### config.mk
export PLATFORM = asap7
export DESIGN_NAME = ahb_arbiter_flat
export DESIGN_NICKNAME = d
export VERILOG_FILES = /design/src/rtl/ahb_arbiter_if.sv /design/src/rtl/ahb_arbiter.sv /design/src/flat_wrapper.sv
export SDC_FILE = /design/constraint.sdc
export NUM_CORES = 1
export LEC_CHECK = 0
export ABC_CLOCK_PERIOD_IN_PS = 360
export BUFFER_PORTS_ARGS = -buffer_cell BUFx2_ASAP7_75t_R
export CAP_MARGIN = 20
export CORE_MARGIN = 1
export CORE_UTILIZATION = 40
export CORNER = TC
export CTS_BUF_LIST = BUFx2_ASAP7_75t_R BUFx4_ASAP7_75t_R BUFx8_ASAP7_75t_R
export DETAILED_ROUTE_END_ITERATION = 10
export GPL_ROUTABILITY_DRIVEN = 0
export SLEW_MARGIN = 20
export SYNTH_ARGS = -nofsm -noshare
export SYNTH_HDL_FRONTEND = slang
export SYNTH_SLANG_ARGS = --single-unit
### constraint.sdc
# times in ps, capacitances in fF
create_clock -name HCLK -period 360 [get_ports HCLK]
set_input_delay 72 -clock HCLK [delete_from_list [all_inputs] [get_ports HCLK]]
set_output_delay 72 -clock HCLK [all_outputs]
set_load 5 [all_outputs]
### src/rtl/ahb_arbiter_if.sv
// Arbiter-side bus bundle: request/lock inputs, muxed owner transfer
// information and slave response in; grant, owner index and lock out.
interface ahb_arbiter_if #(
    parameter int NUM_MASTERS = 2
);
    logic [NUM_MASTERS-1:0] HBUSREQ;
    logic [NUM_MASTERS-1:0] HLOCK;
    logic [1:0]             HTRANS;
    logic [2:0]             HBURST;
    logic                   HREADY;
    logic                   HRESP;
    logic [NUM_MASTERS-1:0] HGRANT;
    logic [1:0]             HMASTER;
    logic                   HMASTLOCK;

    // Requesting side: masters plus the muxed address/response path.
    modport master (
        output HBUSREQ, HLOCK, HTRANS, HBURST, HREADY, HRESP,
        input  HGRANT, HMASTER, HMASTLOCK
    );

    // Arbiter side.
    modport slave (
        input  HBUSREQ, HLOCK, HTRANS, HBURST, HREADY, HRESP,
        output HGRANT, HMASTER, HMASTLOCK
    );
endinterface

### src/rtl/ahb_arbiter.sv
// Round-robin AHB arbiter for 2..4 masters. Fixed-length bursts and locked
// sequences are never split; grants move only at transfer boundaries.
module ahb_arbiter #(
    parameter int NUM_MASTERS = 2
) (
    input logic          HCLK,
    input logic          RESET,
    ahb_arbiter_if.slave bus
);
    typedef enum logic [1:0] {
        TR_IDLE   = 2'b00,
        TR_BUSY   = 2'b01,
        TR_NONSEQ = 2'b10,
        TR_SEQ    = 2'b11
    } htrans_e;

    typedef logic [NUM_MASTERS-1:0] mvec_t;

    // One-hot (padded to 4 bits) to index.
    function automatic logic [1:0] enc(input logic [3:0] oh);
        return {oh[3] | oh[2], oh[3] | oh[1]};
    endfunction

    mvec_t       grant_q, grant_d;
    logic [1:0]  last_q, last_d;
    logic [1:0]  master_q;
    logic        mastlock_q;
    logic [4:0]  cnt_q, cnt_d;
    logic        lock_q, lock_d;

    htrans_e     trans;
    logic [4:0]  burst_len;
    logic [3:0]  lock4;
    logic        owner_lock;
    logic        arb_point;
    mvec_t       hi_mask, pick, win_oh;

    assign trans      = htrans_e'(bus.HTRANS);
    assign lock4      = 4'(bus.HLOCK);
    assign owner_lock = lock4[master_q];

    // Remaining beats implied by the burst type of a NONSEQ transfer.
    always_comb begin
        burst_len = '0;
        case (bus.HBURST)
            3'b010, 3'b011: burst_len = 5'd3;
            3'b100, 3'b101: burst_len = 5'd7;
            3'b110, 3'b111: burst_len = 5'd15;
            default:        burst_len = '0;
        endcase
    end

    // Beat counter update; an error response terminates the burst.
    always_comb begin
        cnt_d = cnt_q;
        if (bus.HRESP) begin
            cnt_d = '0;
        end else if (bus.HREADY) begin
            case (trans)
                TR_NONSEQ: cnt_d = burst_len;
                TR_SEQ:    if (cnt_q != '0) cnt_d = cnt_q - 5'd1;
                TR_IDLE:   cnt_d = '0;
                default:   cnt_d = cnt_q;
            endcase
        end
    end

    // Lock-hold flag follows the owner's HLOCK across its active transfers.
    always_comb begin
        lock_d = lock_q;
        if (bus.HREADY) begin
            if (trans == TR_NONSEQ || trans == TR_SEQ) begin
                lock_d = owner_lock;
            end else if (trans == TR_IDLE || !owner_lock) begin
                lock_d = 1'b0;
            end
        end
    end

    // Round-robin pick: requests above the pointer first, then wrap from 0
    // up to and including the pointer, so the last winner is searched last.
    always_comb begin
        hi_mask   = ~((mvec_t'(2) << last_q) - mvec_t'(1));
        pick      = ((bus.HBUSREQ & hi_mask) != '0) ? (bus.HBUSREQ & hi_mask) : bus.HBUSREQ;
        win_oh    = pick & (~pick + mvec_t'(1));
        arb_point = bus.HREADY && (cnt_d == '0) && !lock_d;
        grant_d   = grant_q;
        last_d    = last_q;
        if (arb_point) begin
            if (bus.HBUSREQ != '0) begin
                grant_d = win_oh;
                last_d  = enc(4'(win_oh));
            end else begin
                grant_d = mvec_t'(1);
            end
        end
    end

    // Arbitration state; owner index and lock advance only on HREADY.
    always_ff @(posedge HCLK or negedge RESET) begin
        if (!RESET) begin
            grant_q    <= mvec_t'(1);
            last_q     <= '0;
            master_q   <= '0;
            mastlock_q <= 1'b0;
            cnt_q      <= '0;
            lock_q     <= 1'b0;
        end else begin
            grant_q <= grant_d;
            last_q  <= last_d;
            cnt_q   <= cnt_d;
            lock_q  <= lock_d;
            if (bus.HREADY) begin
                master_q   <= enc(4'(grant_q));
                mastlock_q <= |(bus.HLOCK & grant_q);
            end
        end
    end

    assign bus.HGRANT    = grant_q;
    assign bus.HMASTER   = master_q;
    assign bus.HMASTLOCK = mastlock_q;
endmodule

### src/flat_wrapper.sv
// flat-port wrapper written by rule: the top's interface ports become plain ports
module ahb_arbiter_flat 
#(
    parameter int NUM_MASTERS = 2
)
  (HCLK, RESET, bus_HBUSREQ, bus_HLOCK, bus_HTRANS, bus_HBURST, bus_HREADY, bus_HRESP, bus_HGRANT, bus_HMASTER, bus_HMASTLOCK);
  ahb_arbiter_if #(.NUM_MASTERS(NUM_MASTERS)) bus_i ();
  input logic HCLK;
  input logic RESET;
  input wire logic [$bits(bus_i.HBUSREQ)-1:0] bus_HBUSREQ;
  input wire logic [$bits(bus_i.HLOCK)-1:0] bus_HLOCK;
  input wire logic [$bits(bus_i.HTRANS)-1:0] bus_HTRANS;
  input wire logic [$bits(bus_i.HBURST)-1:0] bus_HBURST;
  input wire logic [$bits(bus_i.HREADY)-1:0] bus_HREADY;
  input wire logic [$bits(bus_i.HRESP)-1:0] bus_HRESP;
  output wire logic [$bits(bus_i.HGRANT)-1:0] bus_HGRANT;
  output wire logic [$bits(bus_i.HMASTER)-1:0] bus_HMASTER;
  output wire logic [$bits(bus_i.HMASTLOCK)-1:0] bus_HMASTLOCK;
  assign bus_i.HBUSREQ = bus_HBUSREQ;
  assign bus_i.HLOCK = bus_HLOCK;
  assign bus_i.HTRANS = bus_HTRANS;
  assign bus_i.HBURST = bus_HBURST;
  assign bus_i.HREADY = bus_HREADY;
  assign bus_i.HRESP = bus_HRESP;
  assign bus_HGRANT = bus_i.HGRANT;
  assign bus_HMASTER = bus_i.HMASTER;
  assign bus_HMASTLOCK = bus_i.HMASTLOCK;
  ahb_arbiter #(.NUM_MASTERS(NUM_MASTERS)) u_core (.HCLK(HCLK), .RESET(RESET), .bus(bus_i));
endmodule
# After elaboration in Yosys (flattened, before gate mapping)
# Cells that the tools add are included.
word_totals:
  ff_bits: 11
  input_bits: 13
  output_inout_bits: 5
op_classes:
  addsub: 3
  magnitude_cmp: 1
  eq_ne: 8
  shifts: 1
  mux: 12
  bitwise_logic: 5
  reduce_logical: 16
op_table:
  columns: ["operator", "n"]
  rows:
  - ["5-bit 2-to-1 mux", 3]
  - ["5-bit one-hot mux with 3 select lines", 1]
  - ["3-bit == test, second input constant", 4]
  - ["4-bit one-hot mux with 3 select lines", 1]
  - ["2-bit OR reduction", 4]
  - ["2-bit AND", 3]
  - ["3-bit by 2-bit == test with 1-bit output, second input constant", 2]
  - ["5-bit zero test", 1]
  - ["1-bit 2-to-1 mux", 5]
  - ["5-bit nonzero test", 1]
  - ["5-bit by 1-bit subtractor with 5-bit output, second input constant", 1]
  - ["2-bit == test, second input constant", 2]
  - ["2-bit 2-to-1 mux", 2]
  - ["2-bit inverter", 2]
  - ["2-bit nonzero test", 2]
  - ["1-bit by 3-bit < comparator with 1-bit output, second input constant", 1]
  - ["2-bit by 1-bit adder with 2-bit output, second input constant", 1]
  - ["1-bit logical AND", 2]
  - ["1-bit zero test", 2]
  - ["2-bit zero test", 1]
  - ["1-bit logical OR", 2]
  - ["2-bit AND reduction", 1]
  - ["2-bit by 1-bit left shift with 2-bit output, first input constant", 1]
  - ["2-bit by 1-bit subtractor with 2-bit output, second input constant", 1]

# Logic depth before layout (Yosys ltp)
# Gate-level depths: netlist of the first run.
logic_depth:
  word_depth: 10
  depth_mapped: 6
  depth_no_buf: 6

# Worst setup path after synthesis of the first run
# OpenSTA, ideal clock, no wires.
synth_path:
  kind: "flip-flop to flip-flop"
  from: "register u_core.cnt_q[0]"
  to: "register u_core.grant_q[1] (netlist: u_core.bus.HGRANT[1])"
  setup_time_ps: 18.9
  t_arrival_ps: 254.0
  path_slack_ps: 87.1
  path_stages_with_launch: 7
  n_path_buf: 0
  period_less_slack_ps: 272.9
  path_cell_list: "DFFASRHQNx1 -> AND5x2 -> OR3x1 -> OA211x2 -> AO31x2 -> NAND2x1 -> AO21x2"
synth_via:
  elab_chain_cells: 8
  word_cells_on_any_way: 9
  classes_between: "add/sub (1); mux (4); reduce/logical (4)"
synth_rtl:
  columns: ["element", "line", "text"]
  rows:
  - ["start: declaration", "ahb_arbiter.sv:28", "logic [4:0] cnt_q, cnt_d;"]
  - ["start signal: assignment", "ahb_arbiter.sv:111", "cnt_q <= cnt_d;"]
  - ["5-bit by 1-bit subtractor with 5-bit output or 5-bit nonzero test (tied branches)", "ahb_arbiter.sv:61", "TR_SEQ: if (cnt_q != '0) cnt_d = cnt_q - 5'd1;"]
  - ["5-bit 2-to-1 mux", "ahb_arbiter.sv:61", null]
  - ["5-bit one-hot mux with 3 select lines", "ahb_arbiter.sv:59", "case (trans)"]
  - ["5-bit 2-to-1 mux *", "ahb_arbiter.sv:58", "end else if (bus.HREADY) begin"]
  - ["5-bit 2-to-1 mux *", "ahb_arbiter.sv:56", "if (bus.HRESP) begin"]
  - ["5-bit zero test *", "ahb_arbiter.sv:86", "arb_point = bus.HREADY && (cnt_d == '0) && !lock_d;"]
  - ["1-bit logical AND * (2 in a row)", "ahb_arbiter.sv:86", null]
  - ["end signal: assignment", "ahb_arbiter.sv:102", "grant_q <= mvec_t'(1);"]
  - ["end signal: assignment", "ahb_arbiter.sv:109", "grant_q <= grant_d;"]
  - ["end: declaration", "ahb_arbiter.sv:24", "mvec_t grant_q, grant_d;"]
# Every way passes the cells marked *; elsewhere a longest branch is shown, timed or not.
# A chain may end at the register's enable or synchronous reset.

# Worst setup path in the final report of the first run
# Same ends and word-level chain as after synthesis.

==> results of run 1 <==
## stage by stage
step | instances | power [uW]
2_1_floorplan | 88 | 77.8
3_3_place_gp | 137 | 87.2
3_5_place_dp | 137 | 87.5
4_1_cts | 141 | 109
5_1_grt | 141 | 113
6_report | 141 | 108
## flip-flops by register name, summed over array words and instances (netlist names)
register / count
u_core.bus.HMASTER: 1
u_core.bus.HGRANT: 2
u_core.last_q: 1
u_core.bus.HMASTLOCK: 1
u_core.cnt_q: 5
u_core.lock_q: 1
## worst max-delay path by stage
stage                         start                    to  slack, ps  depth (start not counted)
finish              u_core.cnt_q[0]  u_core.bus.HGRANT[1]         71                          6
global route        u_core.cnt_q[0]  u_core.bus.HGRANT[1]         64                          6
CTS                 u_core.cnt_q[0]  u_core.bus.HGRANT[1]         71                          6
detailed placement       bus_HREADY  u_core.bus.HGRANT[1]         60                          7
global placement         bus_HREADY  u_core.bus.HGRANT[1]         63                          7
floorplan           u_core.cnt_q[0]  u_core.bus.HGRANT[1]         87                          6
## Yosys cell counts (all sizes together)
| library cell | n | share of area (%) |
|---|---|---|
| AND3 | 3 | 2.6 |
| OAI22 | 1 | 1.4 |
| TIELO | 1 | 0.41 |
| NAND2 | 5 | 4.1 |
| AO21 | 4 | 3.4 |
| XNOR2 | 1 | 1.5 |
| OR2 | 2 | 1.6 |
| OR3 | 4 | 3.3 |
| NOR2 | 5 | 4.1 |
| OAI21 | 2 | 2.2 |
| AO221 | 1 | 1.4 |
| OA21 | 4 | 3.8 |
| BUF | 2 | 3.2 |
| AOI21 | 3 | 3.3 |
| OR4 | 2 | 1.9 |
| XOR2 | 1 | 1.5 |
| OR5 | 1 | 1.1 |
| AO31 | 1 | 2.2 |
| NAND3 | 1 | 1.5 |
| AND5 | 1 | 2.7 |
| AND2 | 1 | 0.82 |
| TIEHI | 1 | 0.41 |
| INV | 15 | 6.2 |
| OA211 | 3 | 3.3 |
| DFFASRHQN | 11 | 39 |
| OA222 | 1 | 1.6 |
| AND4 | 1 | 0.96 |
## metal layers
| layer | part of all wire [%] | routed length, um | GRT usage (%) |
|---|---|---|---|
| M7 | 0 | 0 | 0 |
| M6 | 0 | 0 | 0 |
| M5 | 3.9 | 7 | 2.11 |
| M4 | 11 | 19 | 1.90 |
| M3 | 44 | 79 | 8.11 |
| M2 | 41 | 73 | 10.6 |
## area by class of cell
cell class | count | area [um^2]
Fill cell | 163 | 11.5
Multi-Input combinational cell | 48 | 5.37
Sequential cell | 11 | 4.17
Timing Repair Buffer | 15 | 1.09
Tap cell | 36 | 1.05
Inverter | 15 | 0.656
Tie cell | 12 | 0.525
Clock buffer | 3 | 0.219
Clock inverter | 1 | 0.0583
## worst max-delay path, delay by kind of cell, from the launching register on
kind             cells  cell delay, ps
flip-flops           1              83
AO/OA/AOI/OAI        3              94
AND/OR/NAND/NOR      3              95
## logic make-up (layout without fill, tap and decap cells)
group,after synthesis,in the layout
other cells,2,12
xor+xnor,2,2
buf+inv,17,34
flops,11,11
compound gates,20,20
simple gates,26,26
## power groups by stage
stage / sequential [uW] / clock (uW) / combinational, uW
global route: 43.9 / 23.6 / 45.0
global placement: 44.2 / 0 / 43.0
detailed placement: 44.4 / 0 / 43.2
CTS: 43.5 / 22.3 / 43.3
floorplan: 43.9 / 0 / 33.9
finish: 43.4 / 22.0 / 43.1
==> results.json, run 1 <==
{
  "outcome": "complete, no violations",
  "slew-limit-headroom_pct": 80.7,
  "critical_path.cell_chain": "AND5x2 > OR3x1 > OA211x2 > AO31x2 > NAND2x1 > AO21x2",
  "worst_path_largest_cell_delay_ps": 83,
  "clkLatencyLatePin_ps": 41,
  "cts_tree": "done",
  "grt.total_usage_pct": 4.59,
  "p_switching_uw": 43.0,
  "fin_area_um2": 13.1,
  "antenna_left": 0,
  "power_frac_comb_pct": 39.7,
  "cp_data_required_time_ps": 385,
  "worstSetupEndpointType": "register",
  "synth_seq_area_share_pct": 39.3,
  "clock_sink_count": 11,
  "io-pin-count": 18,
  "setup_tns_ps": 0,
  "h-tree-depth": 1,
  "vdd_ir_drop_max_mv": 2.45,
  "timing.critical_path.slowest_stage_cell": "DFFASRHQNx1",
  "synth_cell_types": 30,
  "avgViaCountPerCell": 5.43,
  "layout_common_cells": "BUFx2 (18), INVx1 (15), DFFASRHQNx1 (11), TIEHIx1 (11)",
  "fp.dieW_um": 7.15,
  "cts_root_buf": "BUFx2",
  "rr_endpoint": "u_core.bus.HGRANT[1]",
  "post_cts.repair.setup_buffers": 0,
  "cts_buffers": 3,
  "area_share_of_fa_ha_maj_cells_after_synthesis_pct": 0,
  "path_class": "reg -> reg",
  "overflow": 0,
  "max_freq_mhz": 3460,
  "via_count": 766,
  "first_iter_violations": 16,
  "grt_start_max_net_pins": 12,
  "setup.worst_path.start_class": "register",
  "unrepaired_setup_endpoints_after_global_routing": "false",
  "cts.repair.resized": 0,
  "placement_rows": 18,
  "ys.warnings.count": 1,
  "route.final.wire_length_um": 179,
  "synthXorXnorAreaFrac_pct": 3.02,
  "first_drt_pass_iteration_count": 4,
  "worst-slew-pin-transition_ps": 61.6,
  "synthesized_area_per_cell_um2": 0.136,
  "worstPathMaxFanout": 6,
  "die_h_um": 7.15,
  "power_frac_seq_pct": 40.0,
  "finalSetupViolCount": 0,
  "hold_class": "in -> async",
  "clk_pin_slew_worst_paths_ps": 24,
  "p_per_area_mw_per_mm2": 8260,
  "core_region_area_um2": 24.7,
  "r2r_slack_ps": 71,
  "detailedPlacementHpwl_um": 149,
  "synth_comb_area_leader": "simple AND/OR/NAND/NOR gates",
  "final_period_util_pct": 80.2,
  "port-buffer-count": 15,
  "internal_power_uw": 65.5,
  "synth_simple_gate_area_share_pct": 24.9,
  "layout-drive-gt1-share_pct": 34.3,
  "switching_part_of_the_total_pct": 39.7,
  "cp_data_arrival_time_ps": 314,
  "fp.dieArea_um2": 51.1,
  "detail_route.drc_violations": 0,
  "hold_viol_final": 0,
  "wl_per_cell_um": 1.27,
  "cellLeakagePower_uw": 0.00792,
  "cts-hold-fix-buffers": 0,
  "cts_max_path_buffers": 2,
  "relative_area_change_from_synthesis_to_final_layout_pct": 23.8,
  "synth-compound-area-share_pct": 22.7,
  "layout_commonest_cell": "BUFx2",
  "diodes": 0,
  "ys_seq_elements": 11,
  "period_needed_ps": 289,
  "grt_pass1_wl_um": 295,
  "r2r-start": "u_core.cnt_q[0]",
  "fin_nets": 119,
  "fin_util_pct": 53.3,
  "reg2regPathDepth": 6,
  "max-cap-violations": 0,
  "fin_ws_ps": 71.4,
  "first_global_vias": 717,
  "synth.cell_area_um2": 10.6,
  "fin_hold_ws_ps": 26.2,
  "placed_area_um2": 12.9,
  "detailedPlace.worstSlack_ps": 60.5,
  "final.setup_skew_ps": 3.95,
  "floorplan.initialDensity_pct": 43.0,
  "clkPwrFrac_pct": 20.3,
  "synth_cells": 78,
  "timing.final.max_slew_violations": 0
}
(Power assumes the default switching activity.)
==> run 2: changes to the inputs <==
--- a/config.mk
+++ b/config.mk
@@ -5,7 +5,7 @@
 export SDC_FILE = /design/constraint.sdc
 export NUM_CORES = 1
 export LEC_CHECK = 0
-export ABC_CLOCK_PERIOD_IN_PS = 360
+export ABC_CLOCK_PERIOD_IN_PS = 280
 export BUFFER_PORTS_ARGS = -buffer_cell BUFx2_ASAP7_75t_R
 export CAP_MARGIN = 20
 export CORE_MARGIN = 1
==> constraint.sdc (replaced) <==
# times in ps, capacitances in fF
create_clock -name HCLK -period 280 [get_ports HCLK]
set_input_delay 56 -clock HCLK [delete_from_list [all_inputs] [get_ports HCLK]]
set_output_delay 56 -clock HCLK [all_outputs]
set_load 5 [all_outputs]
==> results.json, run 2 (synthesis gave the netlist of run 1 again) <==
{
  "outcome": "complete, no violations",
  "first_global_vias": 812,
  "vdd_ir_drop_max_mv": 3.01,
  "detailedPlace.worstSlack_ps": 3.15,
  "grt.total_usage_pct": 5.16,
  "power_frac_seq_pct": 38.2,
  "slew-limit-headroom_pct": 83.6,
  "power_frac_comb_pct": 41.4,
  "finalSetupViolCount": 0,
  "first_iter_violations": 13,
  "cellLeakagePower_uw": 0.00920,
  "critical_path.cell_chain": "BUFx3 > AND5x2 > OR2x2 > OA222x2 > AO31x2 > AND3x4 > AO21x2",
  "internal_power_uw": 90.0,
  "diodes": 0,
  "p_switching_uw": 55.5,
  "cp_top_family": "simple AND/OR/NAND/NOR gates",
  "hold_class": "in -> async",
  "post-place-cells": 142,
  "final_cell_count_no_fill": 148,
  "unrepaired_setup_endpoints_after_global_routing": "true",
  "largest_reg_flops": 5,
  "final_period_util_pct": 98.3,
  "floorplan.initialDensity_pct": 43.0,
  "cts_root_buf": "BUFx2",
  "dr_wl_m3_um": 88,
  "io-pin-count": 18,
  "setup.worst_path.start_class": "register",
  "max_freq_mhz": 3630,
  "detail_route.drc_violations": 0,
  "core_region_area_um2": 24.7,
  "r2r-start": "u_core.cnt_q[0]",
  "overflow": 0,
  "route.final.wire_length_um": 189,
  "fin_area_um2": 13.9,
  "fin_nets": 126,
  "switching_part_of_the_total_pct": 38.2,
  "antenna_left": 0,
  "placed_area_um2": 13.3,
  "port-buffer-count": 15,
  "worstPathMaxFanout": 3,
  "routedLengthm2_um": 77,
  "fp.dieArea_um2": 51.1,
  "via_count": 793,
  "grt_pass1_wl_um": 328,
  "cts_buffers": 3,
  "fin_ws_ps": 4.78,
  "fp.dieW_um": 7.15,
  "setup.worst_path.start": "u_core.cnt_q[0]",
  "clk_pin_slew_worst_paths_ps": 21,
  "p_per_area_mw_per_mm2": 10400,
  "layout_commonest_cell": "BUFx2",
  "clkPwrFrac_pct": 20.4,
  "cp_data_required_time_ps": 304,
  "cp.buffers_inverters": 1,
  "grt_start_max_net_pins": 12,
  "r2r_slack_ps": 5,
  "relative_area_change_from_synthesis_to_final_layout_pct": 31.2,
  "cp_data_arrival_time_ps": 299,
  "h-tree-depth": 1,
  "wl_per_cell_um": 1.28,
  "path_class": "reg -> reg",
  "period_needed_ps": 275,
  "clkLatencyLatePin_ps": 40,
  "worstSetupEndpointType": "register",
  "final.setup_skew_ps": 2.63,
  "first_drt_pass_iteration_count": 2,
  "hold_viol_final": 0,
  "setup_tns_ps": 0,
  "timing.critical_path.slowest_stage_cell": "DFFASRHQNx1",
  "worst_path_largest_cell_delay_ps": 62,
  "worst-slew-pin-transition_ps": 52.3,
  "layout-drive-gt1-share_pct": 39.3,
  "detailedPlacementHpwl_um": 158,
  "layout_common_cells": "BUFx2 (19), INVx1 (15), DFFASRHQNx1 (11), TIEHIx1 (11), BUFx3 (7)",
  "clock_sink_count": 11,
  "cts_tree": "done",
  "placement_rows": 18,
  "timing.final.max_slew_violations": 0,
  "avgViaCountPerCell": 5.36,
  "detailroute.wirelength.m4_um": 14,
  "die_h_um": 7.15,
  "cts_max_path_buffers": 2,
  "max-cap-violations": 0,
  "largest_register_by_flop_count": "u_core.cnt_q",
  "fin_hold_ws_ps": 12.0
}
[run 2: power by group through the flow]
stage / registers (uW) / clock network (uW) / logic, uW
2_1_floorplan: 56.4 / 0 / 43.6
3_3_place_gp: 56.4 / 0 / 57.9
3_5_place_dp: 56.7 / 0 / 58.2
4_1_cts: 55.6 / 30.5 / 58.4
5_1_grt: 56.2 / 32.3 / 63.5
6_report: 55.6 / 29.6 / 60.3
[run 2: routing by layer]
| layer | vias up | GRT usage (%) | share of wire [%] |
|---|---|---|---|
| M6 | 0 | 0 | 0 |
| M4 | 12 | 2.23 | 7.4 |
| M2 | 427 | 10.6 | 41 |
| M7 | - | 0 | 0 |
| M3 | 34 | 9.69 | 47 |
| M1 | 320 | - | - |
| M5 | 0 | 3.04 | 4.8 |
[run 2: stage by stage]
stage                     total power [uW]  utilization (%)
after floorplan                        100                -
after global placement                 114             53.9
after detailed placement               115             53.9
after CTS                              145             55.1
after global routing                   152             56.4
final                                  145             56.4
[run 2: layout make-up]
cell class / instances / area (um^2)
multi-input combinational: 48 / 5.53
fill: 152 / 10.7
tie: 12 / 0.525
tap: 36 / 1.05
inverter: 15 / 0.656
clock buffer: 4 / 0.292
timing repair buffer: 22 / 1.71
sequential: 11 / 4.17
[run 2: final timing paths]
path | to | cells after the start
setup / recovery | u_core.bus.HGRANT[1] | 7
hold / removal | u_core.bus.HMASTLOCK | 1
setup reg to reg | u_core.bus.HGRANT[1] | 7
hold reg to reg | u_core.bus.HGRANT[0] | 1
max in group asynchronous | u_core.bus.HGRANT[0] | 1
min in group HCLK | u_core.cnt_q[0] | 2
[run 2: repair_timing]
item                                    in CTS  in global routing
setup buffers                                0                  2
gates resized for setup                      0                  2
pin swaps                                    1                  8
hold buffers                                 0                  0
endpoints found under the setup margin       1                  1
